**src/rtl/sap_ram_pkg.sv**
```systemverilog
// rtl/sap_ram_pkg.sv - shared state encoding and mode constants for the synchronous SAP RAM
package sap_ram_pkg;

  typedef enum logic [1:0] {
    CLEAR,
    RUN,
    PROGRAM
  } ram_state_t;

  localparam logic MODE_RUN     = 1'b0;
  localparam logic MODE_PROGRAM = 1'b1;

endpackage

```
**src/rtl/ram_sync_if.sv**
```systemverilog
// rtl/ram_sync_if.sv - W-bus access port of the synchronous SAP RAM
interface ram_sync_if #(
  parameter int DATA_WIDTH = 8,
  parameter int ADDR_WIDTH = 4
);
  logic [ADDR_WIDTH-1:0] i_address;
  logic                  i_write_enable;
  logic                  i_read_enable;
  logic [DATA_WIDTH-1:0] i_data;
  logic [DATA_WIDTH-1:0] o_data;
  logic                  o_data_valid;
  logic                  o_drive;

  modport master (
    output i_address, i_write_enable, i_read_enable, i_data,
    input  o_data, o_data_valid, o_drive
  );

  modport slave (
    input  i_address, i_write_enable, i_read_enable, i_data,
    output o_data, o_data_valid, o_drive
  );
endinterface

```
**src/rtl/sap_edge_detect.sv**
```systemverilog
// rtl/sap_edge_detect.sv - registered rising-edge detector for front-panel buttons
// History resets to 1 so a button held through reset never produces an edge.
module sap_edge_detect (
  input  logic clk_i,
  input  logic reset_i,
  input  logic d_i,
  output logic rise_o
);

  logic hist_q;

  always_ff @(posedge clk_i) begin
    if (reset_i) begin
      hist_q <= 1'b1;
    end else begin
      hist_q <= d_i;
    end
  end

  assign rise_o = d_i & ~hist_q;

endmodule

```
**src/rtl/ram_sync.sv**
```systemverilog
// rtl/ram_sync.sv - clocked SAP RAM with run-mode bus access, manual loader and zero-fill after reset
// Optional per-word even parity enabled by defining RAM_SYNC_PARITY_EN.
module ram_sync
  import sap_ram_pkg::*;
#(
  parameter int DATA_WIDTH = 8,
  parameter int ADDR_WIDTH = 4
) (
  input  logic                  i_clk,
  input  logic                  i_reset,
  ram_sync_if.slave             bus,
  input  logic                  i_program_mode,
  input  logic [DATA_WIDTH-1:0] i_program_data,
  input  logic                  i_program_strobe,
  input  logic                  i_program_load,
  output logic [ADDR_WIDTH-1:0] o_program_address,
  output logic                  o_busy,
  output logic                  o_parity_error
);

  localparam int DEPTH = 2 ** ADDR_WIDTH;
`ifdef RAM_SYNC_PARITY_EN
  localparam int MEM_W = DATA_WIDTH + 1;
`else
  localparam int MEM_W = DATA_WIDTH;
`endif

  function automatic logic [MEM_W-1:0] encode(input logic [DATA_WIDTH-1:0] d);
`ifdef RAM_SYNC_PARITY_EN
    return {^d, d};
`else
    return d;
`endif
  endfunction

  logic [MEM_W-1:0]      mem_q [DEPTH];
  ram_state_t            state_q, state_d;
  logic [ADDR_WIDTH-1:0] clr_cnt_q, clr_cnt_d;
  logic [ADDR_WIDTH-1:0] ptr_q, ptr_d;
  logic [DATA_WIDTH-1:0] rdata_q, rdata_d;
  logic                  valid_q, valid_d;
  logic                  busy_q, busy_d;
  logic                  perr_q, perr_d;
  logic                  mem_we;
  logic [ADDR_WIDTH-1:0] mem_waddr;
  logic [MEM_W-1:0]      mem_wdata;
  logic [MEM_W-1:0]      rd_word;
  logic                  strobe_rise;

  sap_edge_detect u_strobe_edge (
    .clk_i   (i_clk),
    .reset_i (i_reset),
    .d_i     (i_program_strobe),
    .rise_o  (strobe_rise)
  );

  assign rd_word = mem_q[bus.i_address];

  always_comb begin
    state_d   = state_q;
    clr_cnt_d = clr_cnt_q;
    ptr_d     = ptr_q;
    rdata_d   = rdata_q;
    valid_d   = 1'b0;
    busy_d    = busy_q;
    perr_d    = 1'b0;
    mem_we    = 1'b0;
    mem_waddr = clr_cnt_q;
    mem_wdata = '0;
    case (state_q)
      CLEAR: begin
        mem_we    = 1'b1;
        clr_cnt_d = clr_cnt_q + 1'b1;
        if (clr_cnt_q == ADDR_WIDTH'(DEPTH - 1)) begin
          busy_d  = 1'b0;
          state_d = (i_program_mode == MODE_PROGRAM) ? PROGRAM : RUN;
        end
      end
      RUN: begin
        // A write in the same cycle as a read wins and suppresses the response.
        if (bus.i_write_enable) begin
          mem_we    = 1'b1;
          mem_waddr = bus.i_address;
          mem_wdata = encode(bus.i_data);
        end else if (bus.i_read_enable) begin
          rdata_d = rd_word[DATA_WIDTH-1:0];
          valid_d = 1'b1;
`ifdef RAM_SYNC_PARITY_EN
          perr_d  = (^rd_word[DATA_WIDTH-1:0]) != rd_word[DATA_WIDTH];
`endif
        end
        if (i_program_mode == MODE_PROGRAM) begin
          state_d = PROGRAM;
        end
      end
      PROGRAM: begin
        if (i_program_load) begin
          ptr_d = bus.i_address;
        end else if (strobe_rise) begin
          mem_we    = 1'b1;
          mem_waddr = ptr_q;
          mem_wdata = encode(i_program_data);
          ptr_d     = ptr_q + 1'b1;
        end
        if (i_program_mode == MODE_RUN) begin
          state_d = RUN;
        end
      end
      default: state_d = CLEAR;
    endcase
  end

  always_ff @(posedge i_clk) begin
    if (i_reset) begin
      state_q   <= CLEAR;
      clr_cnt_q <= '0;
      ptr_q     <= '0;
      rdata_q   <= '0;
      valid_q   <= 1'b0;
      busy_q    <= 1'b1;
      perr_q    <= 1'b0;
    end else begin
      state_q   <= state_d;
      clr_cnt_q <= clr_cnt_d;
      ptr_q     <= ptr_d;
      rdata_q   <= rdata_d;
      valid_q   <= valid_d;
      busy_q    <= busy_d;
      perr_q    <= perr_d;
    end
  end

  always_ff @(posedge i_clk) begin
    if (mem_we && !i_reset) begin
      mem_q[mem_waddr] <= mem_wdata;
    end
  end

  assign bus.o_data        = rdata_q;
  assign bus.o_data_valid  = valid_q;
  assign bus.o_drive       = valid_q;
  assign o_program_address = ptr_q;
  assign o_busy            = busy_q;
  assign o_parity_error    = perr_q;

endmodule

```
**src/flat_wrapper.sv**
```systemverilog
// flat-port wrapper written by rule: the top's interface ports become plain ports
module ram_sync_flat import sap_ram_pkg::*;
#(
  parameter int DATA_WIDTH = 8,
  parameter int ADDR_WIDTH = 4
)
  (i_clk, i_reset, i_program_mode, i_program_data, i_program_strobe, i_program_load, o_program_address, o_busy, o_parity_error, bus_i_address, bus_i_write_enable, bus_i_read_enable, bus_i_data, bus_o_data, bus_o_data_valid, bus_o_drive);
  ram_sync_if #(.DATA_WIDTH(DATA_WIDTH), .ADDR_WIDTH(ADDR_WIDTH)) bus_i ();
  input  logic i_clk;
  input  logic i_reset;
  input  logic i_program_mode;
  input  logic [DATA_WIDTH-1:0] i_program_data;
  input  logic i_program_strobe;
  input  logic i_program_load;
  output logic [ADDR_WIDTH-1:0] o_program_address;
  output logic o_busy;
  output logic o_parity_error;
  input wire logic [$bits(bus_i.i_address)-1:0] bus_i_address;
  input wire logic [$bits(bus_i.i_write_enable)-1:0] bus_i_write_enable;
  input wire logic [$bits(bus_i.i_read_enable)-1:0] bus_i_read_enable;
  input wire logic [$bits(bus_i.i_data)-1:0] bus_i_data;
  output wire logic [$bits(bus_i.o_data)-1:0] bus_o_data;
  output wire logic [$bits(bus_i.o_data_valid)-1:0] bus_o_data_valid;
  output wire logic [$bits(bus_i.o_drive)-1:0] bus_o_drive;
  assign bus_i.i_address = bus_i_address;
  assign bus_i.i_write_enable = bus_i_write_enable;
  assign bus_i.i_read_enable = bus_i_read_enable;
  assign bus_i.i_data = bus_i_data;
  assign bus_o_data = bus_i.o_data;
  assign bus_o_data_valid = bus_i.o_data_valid;
  assign bus_o_drive = bus_i.o_drive;
  ram_sync #(.DATA_WIDTH(DATA_WIDTH), .ADDR_WIDTH(ADDR_WIDTH)) u_core (.i_clk(i_clk), .i_reset(i_reset), .bus(bus_i), .i_program_mode(i_program_mode), .i_program_data(i_program_data), .i_program_strobe(i_program_strobe), .i_program_load(i_program_load), .o_program_address(o_program_address), .o_busy(o_busy), .o_parity_error(o_parity_error));
endmodule
```
**config.mk**
```make
export PLATFORM = asap7
export DESIGN_NAME = ram_sync_flat
export DESIGN_NICKNAME = d
export VERILOG_FILES = /design/src/rtl/sap_ram_pkg.sv /design/src/rtl/ram_sync_if.sv /design/src/rtl/sap_edge_detect.sv /design/src/rtl/ram_sync.sv /design/src/flat_wrapper.sv
export SDC_FILE = /design/constraint.sdc
export NUM_CORES = 1
export LEC_CHECK = 0
export BUFFER_PORTS_ARGS = -buffer_cell BUFx2_ASAP7_75t_R
export CAP_MARGIN = 30
export CORE_UTILIZATION = 35
export CORNER = WC
export CTS_CLUSTER_DIAMETER = 25
export DETAILED_ROUTE_END_ITERATION = 6
export MAX_ROUTING_LAYER = M5
export PLACE_DENSITY = 0.62
export SETUP_SLACK_MARGIN = 15.0
export SLEW_MARGIN = 10
export SYNTH_ARGS = -nofsm -noshare
export SYNTH_HDL_FRONTEND = slang
export SYNTH_SLANG_ARGS = --single-unit
```
**constraint.sdc**
```tcl
# times in ps, capacitances in fF
create_clock -name i_clk -period 1420 [get_ports i_clk]
set_input_delay 142 -clock i_clk [delete_from_list [all_inputs] [get_ports i_clk]]
set_output_delay 142 -clock i_clk [all_outputs]
set_load 2 [all_outputs]
```
==> Yosys cells after proc, flatten, opt, wreduce, memory -nomap -nowiden <==
Memory sizes are Yosys's and may differ from the RTL's. A register that Yosys moved wholly into a read port is not among the register bits.
Cells that the tools add are included.
{ "totals": {"reg_bits": 13, "latchBits": 0, "mem_bits_rw": 128, "rom_bits": 0, "in_bits": 27, "output_inout_bits": 16, "word_cells": 50, "memories": 1} }
{ "memory_table": {"columns": ["memory", "depth", "width", "read_ports", "rd_ports_with_merged_regs", "wr", "line_no", "rtl"], "rows": [
  ["u_core.mem_q", 16, 8, 1, 1, 1, "ram_sync.sv:36", "logic [MEM_W-1:0] mem_q [DEPTH];"]
]} }
{ "op_classes": {"n_addsub": 2, "multipliers": 0, "div_mod_pow": 0, "n_lt_le_gt_ge": 0, "eq_ne": 6, "shifts": 0, "mux": 22, "bitwise_logic": 4, "n_reduce_logical": 9} }
{ "op_table": {"columns": ["operator", "count"], "rows": [
  ["$mux W8", 3],
  ["$mux W4", 5],
  ["$pmux W8 S2", 1],
  ["$add A4 B1 Y4 const B", 2],
  ["$mux W2", 4],
  ["$pmux W4 S2", 1],
  ["$mux W1", 6],
  ["$pmux W2 S3", 1],
  ["$reduce_and A3 Y1", 2],
  ["$eq A4 B4 Y1 const B", 1],
  ["$ne A2 B2 Y1 const B", 2],
  ["$reduce_and A2 Y1", 2],
  ["$not A1 Y1", 3],
  ["$pmux W1 S3", 1],
  ["$reduce_or A3 Y1", 1],
  ["$eq A2 B1 Y1 const B", 1],
  ["$eq A2 B2 Y1 const B", 1],
  ["$logic_not A2 Y1", 1],
  ["$ne A2 B1 Y1 const B", 1],
  ["$reduce_bool A2 Y1", 1],
  ["$and A1 B1 Y1", 1],
  ["$logic_and A1 B1 Y1", 1],
  ["$logic_not A1 Y1", 1]
]} }

==> Logic depth before layout (Yosys ltp) <==
Gate-level depths: netlist (run 1).
{ "logic_depth": {"depth_word": 8, "depth_mapped": 11, "mapped_depth_nobuf": 6} }

==> Modules after synthesis <==
Synthesis (run 1) repeated with hierarchy kept, for this count alone.
{ "unflattened": {"cells_unflattened": 883, "hier_area_um2": 111.537} }
{ "by_module_without_submodules": {"columns": ["mod", "instances", "cells_per_inst", "area_each_um2", "seq_area_each_um2"], "rows": [
  ["ram_sync", 1, 880, 110.983, 43.157],
  ["sap_edge_detect", 1, 3, 0.554, 0.292]
]} }

==> Worst setup path before layout (run 1) <==
No wires, ideal clock.
{ "synth_path": {"path_type": "input-to-reg", "startpoint": "input port i_program_load", "endpoint": "memory u_core.mem_q[14][0] in the netlist's numbering", "setup_ps": 29.8, "t_arrival_ps": 534.2, "path_slack_ps": 856.0, "path_stages": 11, "n_path_buf": 5, "path_cell_list": "BUFx12f > INVx5 > AND4x1 > BUFx6f > BUFx3 > NOR3x1 > OA211x2 > BUFx3 > BUFx2 > AND3x1 > AOI21x1"} }
{ "synth_between": {"elab_chain_cells": 5, "word_cells_on_any_way": 9, "classes_between": "mux: 8; reduce/logical: 1"} }
{ "synth_lines": {"columns": ["element", "line_no", "rtl"], "rows": [
  ["start: declaration", "flat_wrapper.sv:14", "input logic i_program_load;"],
  ["$mux W1", "ram_sync.sv:97", "if (i_program_load) begin"],
  ["$pmux W1 S3", "ram_sync.sv:70", "case (state_q)"],
  ["$logic_and A1 B1 Y1", "ram_sync.sv:134", "if (mem_we && !i_reset) begin"],
  ["$mux W1", "ram_sync.sv:134", null],
  ["$mux W1 (implied by the code)", "ram_sync.sv:135", "mem_q[mem_waddr] <= mem_wdata;"],
  ["end: declaration", "ram_sync.sv:36", null]
]} }
Several ways; a longest one is shown, not always the timed one.

==> Worst setup path in the final report (run 1) <==
{ "layout_path": {"startpoint": "register u_core.state_q[1]", "endpoint": "memory u_core.mem_q[3][5] in the netlist's numbering"} }
{ "layout_between": {"elab_chain_cells": 5, "word_cells_on_any_way": 9, "classes_between": "eq/ne: 2; mux: 5; reduce/logical: 2"} }
{ "layout_lines": {"columns": ["element", "line_no", "rtl"], "rows": [
  ["start: declaration", "ram_sync.sv:37", "ram_state_t state_q, state_d;"],
  ["start signal: assignment", "ram_sync.sv:123", "state_q <= state_d;"],
  ["$eq A2 B2 Y1, or another cell as far along", "ram_sync.sv:70", null],
  ["$pmux W1 S3", "ram_sync.sv:70", null],
  ["$logic_and A1 B1 Y1", "ram_sync.sv:134", null],
  ["$mux W1", "ram_sync.sv:134", null],
  ["$mux W1 (implied by the code)", "ram_sync.sv:135", null]
]} }
Several ways; a longest one is shown, not always the timed one.

==> results.cfg, run 1 <==
[cells_and_area]
fin_area_um2 = 118
final_nets = 896
drive_gt1_share_pct = 20.2
antenna_cells = 0
syn_to_final_growth_pct = 7.14

[clock_tree]
htree_levels = 4
cts_buffer_depth = 2
post_cts.repair.setup_buffers = 0
cts_sinks = 149
post_cts_resize_count = 0
hold_buffers = 0
cts_tree = built
path_clk_slew_ps = 23
cts_buffers = 17
root_buffer = BUFx4
insertion_delay_ps = 125

[placement]
place_congestion = 0.615
dp_hpwl_um = 1580
placement.io_buffers = 41
placed_area_um2 = 112
place_ws_ps = 622

[floorplanning]
die_h_um = 19.8
die-area_um2 = 390
num_io_pins = 43
rows = 65
fp.coreArea_um2 = 311
die_w_um = 19.8
start_util_pct = 35.5

[synth]
syn-cell-area_um2 = 110
synth-main-ff-cell = DFFHQNx1
synth_compound_area_share_pct = 25.3
ys_ff_latch = 149
synth_common_cells = 158 x AND3x1, 149 x DFFHQNx1, 130 x AOI21x1
yosys_warnings = 1
synth_xor_area_share_pct = 0.145
synth.most_common_cell = AND3x1
syn_inst = 873
yosys.area_share.simple_pct = 25.8
synth_area_leaders = DFFHQNx1 39%, AOI21x1 14%, AND3x1 13%
synth_area_leader_cell = DFFHQNx1
syn_nets = 900
yosys.cell_types.count = 37
syn_area_per_cell_um2 = 0.126
synth_top_area_share_pct = 39.4
synth-adder-area-share_pct = 0
synth.yosys.seq_area_share_pct = 39.4
synth_comb_area_leader = simple AND/OR/NAND/NOR gates
async_reset_ff_share_pct = 0

[sta]
finalWorstSetupSlack_ps = 670
slew_viol_final = 0
rsz0062_at_grt = false
fin_tns_setup_ps = 0
max_freq_ghz = 1.33
slew_headroom_pct = 18.4
final_hold_viol_count = 0
period_share_pct = 52.8
worst-slew-pin-transition_ps = 261
clock_skew_ps = 8.45
post-route-min-period_ps = 750
setup_violations = 0

[drt]
drc_errors = 0
drt_iter0_drc = 150
post_drt_wl_per_cell_um = 2.35
wl_m3_um = 1160
top_layer = M5
via_per_inst = 7.53
wl_m4_um = 165
wirelength_um = 2380
wirelength_m2_um = 1020
via_count = 7609
ant_nets = 0
first_pass_iters = 6

[power_and_ir_drop]
p_leak_nw = 1380
power_w = 0.000284
cellPowerDensity_nw_per_um2 = 2400
ir_drop_v = 0.00105

[setup_path]
cp_slowest_cell = AND4x1
required_ps = 1516
path_cells = INVx2, AND4x1, BUFx2, OA21x2, AND4x1, BUFx2, NAND2x1, AOI21x1
crit-reg2reg-capture = u_core.mem_q[3][5]
worstSetupStartpoint = u_core.state_q[1]
critPathMaxStageDelay_ps = 141
worst-r2r-setup-slack_ps = 670
end_kind = register
arrival_ps = 846
r2r_cells = 8
worst-setup-path-type = register to register
r2r_start = u_core.state_q[1]
cp_max_fo = 19
start_kind = register

[grt]
grt_max_degree = 62
overflow = 0
grt_pass1_wl_um = 3670
grt_pass1_vias = 6681
track_usage_pct = 9.79

[worst_hold_path]
hold_path_class = input pin to register
min_from = i_reset
hold_depth = 2
whs_endpoint = u_core.state_q[0]

[run]
cap_violations = 0

[run_status]
status = complete, no violations
## layout by cell type, fill, tap and decap left out, drive strengths merged
master | Yosys | final
AND2 | 5 | 5
AND3 | 158 | 158
AND4 | 5 | 5
AND5 | 1 | 1
AO21 | 5 | 5
AO22 | 2 | 2
AO221 | 3 | 3
AO32 | 1 | 1
AOI21 | 130 | 130
AOI211 | 1 | 1
AOI22 | 11 | 11
AOI221 | 1 | 1
BUF | 75 | 78
DFFHQN | 149 | 149
INV | 92 | 97
NAND2 | 94 | 94
NOR2 | 3 | 3
NOR3 | 2 | 2
OA21 | 8 | 8
OA211 | 68 | 68
OA22 | 1 | 1
OA31 | 1 | 1
OAI21 | 2 | 2
OAI22 | 1 | 1
OR2 | 3 | 3
OR3 | 48 | 48
OR4 | 1 | 1
TIELO | 1 | 1
XOR2 | 1 | 1
## stage by stage
step | instances | util [%] | hold slack [ps]
floorplan | 873 | - | 75.8
global placement | 980 | 36.0 | 77.6
detailed placement | 980 | 36.0 | 78.3
CTS | 1011 | 38.1 | 47.9
global route | 1011 | 38.1 | 45.7
finish | 1011 | 38.1 | 51.2
## report_power, final
part,internal [W],switching [W],total (W),leakage [nW]
Combinational,0.0000188,0.0000174,0.0000369,765
Sequential,0.000123,0.0000115,0.000135,475
Clock,0.0000724,0.0000393,0.000112,135
## logic make-up after synthesis
logic type / after synthesis
simple gates: 320
compound gates: 235
buf+inv: 167
flops: 149
xor+xnor: 1
other cells: 1
## area by class of cell
type | count | area, µm²
multi-input combinational | 556 | 56.6
tie | 1 | 0.0437
timing repair buffer | 52 | 3.83
clock buffer | 26 | 6.05
clock inverter | 5 | 0.437
tap | 130 | 3.79
sequential | 149 | 43.4
inverter | 92 | 4.13
fill | 1502 | 193
## registers in the layout (all words and copies together) (netlist names)
signal,flops
u_core.mem_q,128
u_core.state_q,2
u_core.bus.o_data,8
u_core.u_strobe_edge.hist_q,1
u_core.o_program_address,4
u_core.o_busy,1
u_core.bus.o_data_valid,1
u_core.clr_cnt_q,4
## critical path, delay by kind of cell, from the launching register on
| family | cells | cell delay (ps) |
|---|---|---|
| AND/OR/NAND/NOR | 3 | 260 |
| buffers and inverters | 3 | 231 |
| flip-flops | 1 | 121 |
| AO/OA/AOI/OAI | 2 | 100 |
## how the worst max path moves through the flow
stage | endpoint | slack, ps | cells past startpoint
2_1_floorplan | u_core.mem_q[14][0] | 856 | 11
3_3_place_gp | u_core.mem_q[3][6] | 630 | 9
3_5_place_dp | u_core.mem_q[3][0] | 622 | 9
4_1_cts | u_core.mem_q[3][5] | 680 | 8
5_1_grt | u_core.mem_q[3][6] | 644 | 8
6_report | u_core.mem_q[3][5] | 670 | 8
## per-layer routing
metal | vias to the layer above | global-route usage [%]
M1 | 3005 | -
M2 | 4243 | 18.5
M3 | 328 | 14.9
M4 | 33 | 1.52
M5 | 0 | 1.52
M6 | 0 | -
M7 | - | -
Power figures use the tool's default switching activity.
==> run 2, diff against run 1 <==
- clock period: 1420 -> 744 ps (I/O delays scaled with it)
==> run 2 against run 1 <==
Utilization rose by 0.11 points. Critical path depth decreased by 2. Flip-flop and latch count stayed put. Die area unchanged. Power grew 81%. Critical endpoint is now u_core.mem_q[9][3].
==> results.cfg, run 2 (synthesized netlist as in run 1, its figures left out) <==
[cells_and_area]
layout_common_cells = 158 x AND3x1, 149 x DFFHQNx1, 130 x AOI21x1
top_register = u_core.mem_q
final_nets = 910
final_common_cell = AND3x1
largest_reg_flops = 128
fin_area_um2 = 119
drive_gt1_share_pct = 21.5
antenna_cells = 0
syn_to_final_growth_pct = 7.46

[setup_path]
start_kind = register
path_cells = INVx2, AND4x1, AOI22x1, OA211x2, NAND2x1, AOI21x1
required_ps = 856
end_kind = register
critPathMaxStageDelay_ps = 133
arrival_ps = 756
worst-r2r-setup-slack_ps = 100
cp_slowest_cell = OA211x2
cp_max_fo = 31
worst-setup-path-type = register to register

[floorplanning]
die-area_um2 = 390
start_util_pct = 35.5
die_w_um = 19.8
rows = 65
die_h_um = 19.8
fp.coreArea_um2 = 311
num_io_pins = 43

[sta]
finalWorstSetupSlack_ps = 100
max_freq_ghz = 1.55
final_hold_viol_count = 0
post-route-min-period_ps = 644
worst-slew-pin-transition_ps = 254
period_share_pct = 86.5
slew_viol_final = 0
slew_headroom_pct = 20.6
rsz0062_at_grt = false
fin_tns_setup_ps = 0
clock_skew_ps = 8.96
hold_ws_ps = 12.4
setup_violations = 0

[placement]
place_ws_ps = 121
placement.io_buffers = 41
placed_area_um2 = 113
place_congestion = 0.601
dp_hpwl_um = 1600

[grt]
m4_usage_pct = 1.65
groute.layer.m3.usage_pct = 14.9
top_usage_layer = M2
grt_pass1_vias = 6822
track_usage_pct = 9.82
overflow = 0
use_m2_pct = 18.5
grt_pass1_wl_um = 3710
grt_max_degree = 101

[drt]
drc_errors = 0
drt_iter0_drc = 231
via_count = 7719
ant_nets = 0
via_per_inst = 7.52
post_drt_wl_per_cell_um = 2.33
first_pass_iters = 4
wirelength_um = 2390

[power_and_ir_drop]
p_switching_w = 0.000135
comb_power_share_pct = 13.8
cellPowerDensity_nw_per_um2 = 4330
netSwitchingFraction_pct = 26.3
p_leak_nw = 1380
intPower_w = 0.000377
power_frac_seq_pct = 50.3
ir_drop_v = 0.00154
pwr-share-clk_pct = 35.9

[clock_tree]
insertion_delay_ps = 125
post_cts_resize_count = 0
cts_buffer_depth = 2
post_cts.repair.setup_buffers = 0
path_clk_slew_ps = 25
htree_levels = 4
cts_tree = built
cts_sinks = 149
root_buffer = BUFx4
cts_buffers = 17

[worst_hold_path]
hold_path_class = input pin to register

[run_status]
status = complete, no violations

[run]
cap_violations = 0
==> run 2: timing repair <==
item | CTS | global route
hold buffers | 3 | 0
endpoints found under the hold margin | 4 | 0
endpoints found under the setup margin | 0 | 0
==> run 2: worst paths after layout <==
path                             endpoint                start  cells past startpoint
setup reg to reg       u_core.mem_q[9][3]    u_core.state_q[1]                      6
hold reg to reg       u_core.mem_q[14][0]  u_core.mem_q[14][0]                      1
hold / removal    u_core.bus.o_data_valid              i_reset                      3
setup / recovery       u_core.mem_q[9][3]    u_core.state_q[1]                      6
==> run 2: cell type report <==
type / count / area (µm²)
tap: 130 / 3.79
multi-input combinational: 556 / 56.6
clock buffer: 21 / 4.48
fill: 1546 / 192
sequential: 149 / 43.4
clock inverter: 11 / 1.24
timing repair buffer: 66 / 4.96
inverter: 92 / 4.13
tie: 1 / 0.0437
==> run 2: stage by stage <==
stage / total power, W / std cells / util [%]
global route: 0.000527 / 1026 / 38.2
floorplan: 0.000324 / 873 / -
detailed placement: 0.000335 / 991 / 36.3
CTS: 0.000515 / 1026 / 38.2
finish: 0.000513 / 1026 / 38.2
global placement: 0.000334 / 991 / 36.3
==> run 2: worst max-delay path, delay by kind of cell, from the launching register on <==
kind	cells	cell delay, ps
buf+inv	1	34
simple gates	2	233
compound gates	3	223
flops	1	120
==> run 2: power by group through the flow <==
stage	Combinational (W)	Clock, W	Sequential [W]
after floorplan	0.0000626	0	0.000262
after global placement	0.0000695	0	0.000264
after detailed placement	0.0000703	0	0.000264
after CTS	0.0000706	0.000186	0.000258
after global routing	0.0000749	0.000192	0.000260
final	0.0000707	0.000184	0.000258
==> run 2: routing by layer <==
metal	vias up	wire, µm
M7	-	0
M4	47	171
M5	0	41
M1	3034	-
M3	392	1150
M2	4246	1030
M6	0	0
==> run 3, diff against run 2 <==
--- a/config.mk
+++ b/config.mk
@@ -14,4 +14,5 @@
 export MAX_ROUTING_LAYER = M5
 export PLACE_DENSITY = 0.62
+export REMOVE_ABC_BUFFERS = 1
 export SETUP_SLACK_MARGIN = 15.0
 export SLEW_MARGIN = 10
--- a/constraint.sdc
+++ b/constraint.sdc
@@ -3,3 +3,3 @@
 set_input_delay 74.4 -clock i_clk [delete_from_list [all_inputs] [get_ports i_clk]]
 set_output_delay 74.4 -clock i_clk [all_outputs]
-set_load 2 [all_outputs]
+set_load 5 [all_outputs]
==> run 3 against run 2 <==
Critical path type unchanged. Global-route usage up 0.30 points. Wire length up 4.3%. Final cell count down 0.29%. Critical endpoint is now u_core.mem_q[3][6]. Via count up 1.5%. First-iteration DRC count up 0.43%. Sequential share of layout area down 0.13 points. Critical path depth up 1. Worst setup slack better by 11 ps. Highest routed layer unchanged. Maximum frequency up 1.7%. Power up 4.5%.
==> results.cfg, run 3 (synthesized netlist as in run 1, its figures left out) <==
[run_status]
status = complete, no violations

[sta]
finalWorstSetupSlack_ps = 111
setup_violations = 0
post-route-min-period_ps = 633
final_hold_viol_count = 0
period_share_pct = 85.1
rsz0062_at_grt = false
hold_ws_ps = 9.77
clock_skew_ps = 8.40
worst-slew-pin-transition_ps = 269
max_freq_ghz = 1.58
slew_headroom_pct = 16.0
slew_viol_final = 0

[cells_and_area]
fillers = 1473
largest_reg_flops = 128
drive_gt1_share_pct = 21.3
fin_cells = 1023
final_nets = 907
antenna_cells = 0
top_register = u_core.mem_q
seqCellArea_um2 = 43.4
final_core_util_pct = 38.3
multiInputGateArea_um2 = 56.6
layout_common_cells = 158 x AND3x1, 149 x DFFHQNx1, 130 x AOI21x1
final_common_cell = AND3x1
syn_to_final_growth_pct = 7.84

[power_and_ir_drop]
p_leak_nw = 1390
ir_drop_v = 0.00138
comb_power_share_pct = 13.3
pwr-share-clk_pct = 38.7
p_switching_w = 0.000132
netSwitchingFraction_pct = 24.5
intPower_w = 0.000404
cellPowerDensity_nw_per_um2 = 4510
power_frac_seq_pct = 48.0

[setup_path]
worst-setup-path-type = register to register
r2r_cells = 7
required_ps = 854
path_cells = INVx2, AND4x1, OA21x2, AND4x1, BUFx2, AND3x1, AOI21x1
start_kind = register
end_kind = register
crit_top_cell = AND4x1
arrival_ps = 742
cp_max_fo = 15
cp_slowest_cell = DFFHQNx1
critPathMaxStageDelay_ps = 120

[run]
cap_violations = 0

[clock_tree]
root_buffer = BUFx4
cts_tree = built
cts_sinks = 149
hold_buffers = 3
cts_buffers = 17
insertion_delay_ps = 125
post_cts_resize_count = 0
post_cts.repair.setup_buffers = 0
path_clk_slew_ps = 24
cts_buffer_depth = 2
htree_levels = 4

[floorplanning]
start_util_pct = 35.5
die_h_um = 19.8
die-area_um2 = 390
num_io_pins = 43
fp.coreArea_um2 = 311
rows = 65
die_w_um = 19.8

[drt]
ant_nets = 0
first_pass_iters = 4
post_drt_wl_per_cell_um = 2.44
drc_errors = 0
via_per_inst = 7.66
via_count = 7835
wirelength_um = 2490
drt_iter0_drc = 232

[grt]
track_usage_pct = 10.1
grt_max_degree = 80
grt_pass1_wl_um = 3780
overflow = 0
grt_pass1_vias = 6804

[placement]
dp_hpwl_um = 1610
placed_cells = 988
placement.io_buffers = 41
place_ws_ps = 127
place_congestion = 0.593

[worst_hold_path]
hold_depth = 3
hold_path_class = input pin to register
==> run 3: changes by cell type in the layout (fill, tap and decap cells not counted) <==
cell and change:
INVx5 -4, BUFx10 +2, BUFx24 +2, BUFx3 -2
BUFx5 +2, BUFx2 -1, BUFx4f -1, CKINVDCx5p33 -1
==> run 3: layout make-up <==
type / count / share of cell area [%]
repair buffers: 63 / 4.03
tie cells: 1 / 0.0367
clock buffers: 26 / 4.86
flip-flops and latches: 149 / 36.5
inverters: 92 / 3.47
multi-input cells: 556 / 47.5
well taps: 130 / 3.18
clock inverters: 6 / 0.429
==> run 3: worst max-delay path, delay by kind of cell (launching register included) <==
kind,cells,cell delay (ps)
AND/OR/NAND/NOR,3,279
buffers and inverters,2,130
AO/OA/AOI/OAI,2,85
flip-flops,1,120
==> run 3: power groups by stage <==
stage                     combinational (W)  clock (W)  sequential (W)
after floorplan                   0.0000554          0        0.000262
after global placement            0.0000704          0        0.000264
after detailed placement          0.0000710          0        0.000264
after CTS                         0.0000713   0.000209        0.000258
after global routing              0.0000752   0.000215        0.000259
final                             0.0000713   0.000208        0.000258
==> run 3: path summary, 6_finish.rpt <==
kind,slack [ps],to,startpoint
setup / recovery,111,u_core.mem_q[3][6],u_core.state_q[1]
hold / removal,10,u_core.bus.o_data_valid,i_reset
setup reg to reg,111,u_core.mem_q[3][6],u_core.state_q[1]
hold reg to reg,78,u_core.mem_q[10][5],u_core.mem_q[10][5]
==> run 3: layer usage <==
layer	track usage (%)	vias up	wire length, µm
M7	-	-	0
M6	-	0	0
M5	1.33	0	25
M4	1.82	24	172
M3	14.9	364	1190
M2	19.8	4419	1110
M1	-	3028	-
==> run 3: metrics by stage <==
step	TNS (ps)	total power, W	area (µm²)
floorplan	-665	0.000317	104
global placement	0	0.000334	113
detailed placement	0	0.000335	113
CTS	0	0.000538	119
global route	0	0.000550	119
finish	0	0.000537	119
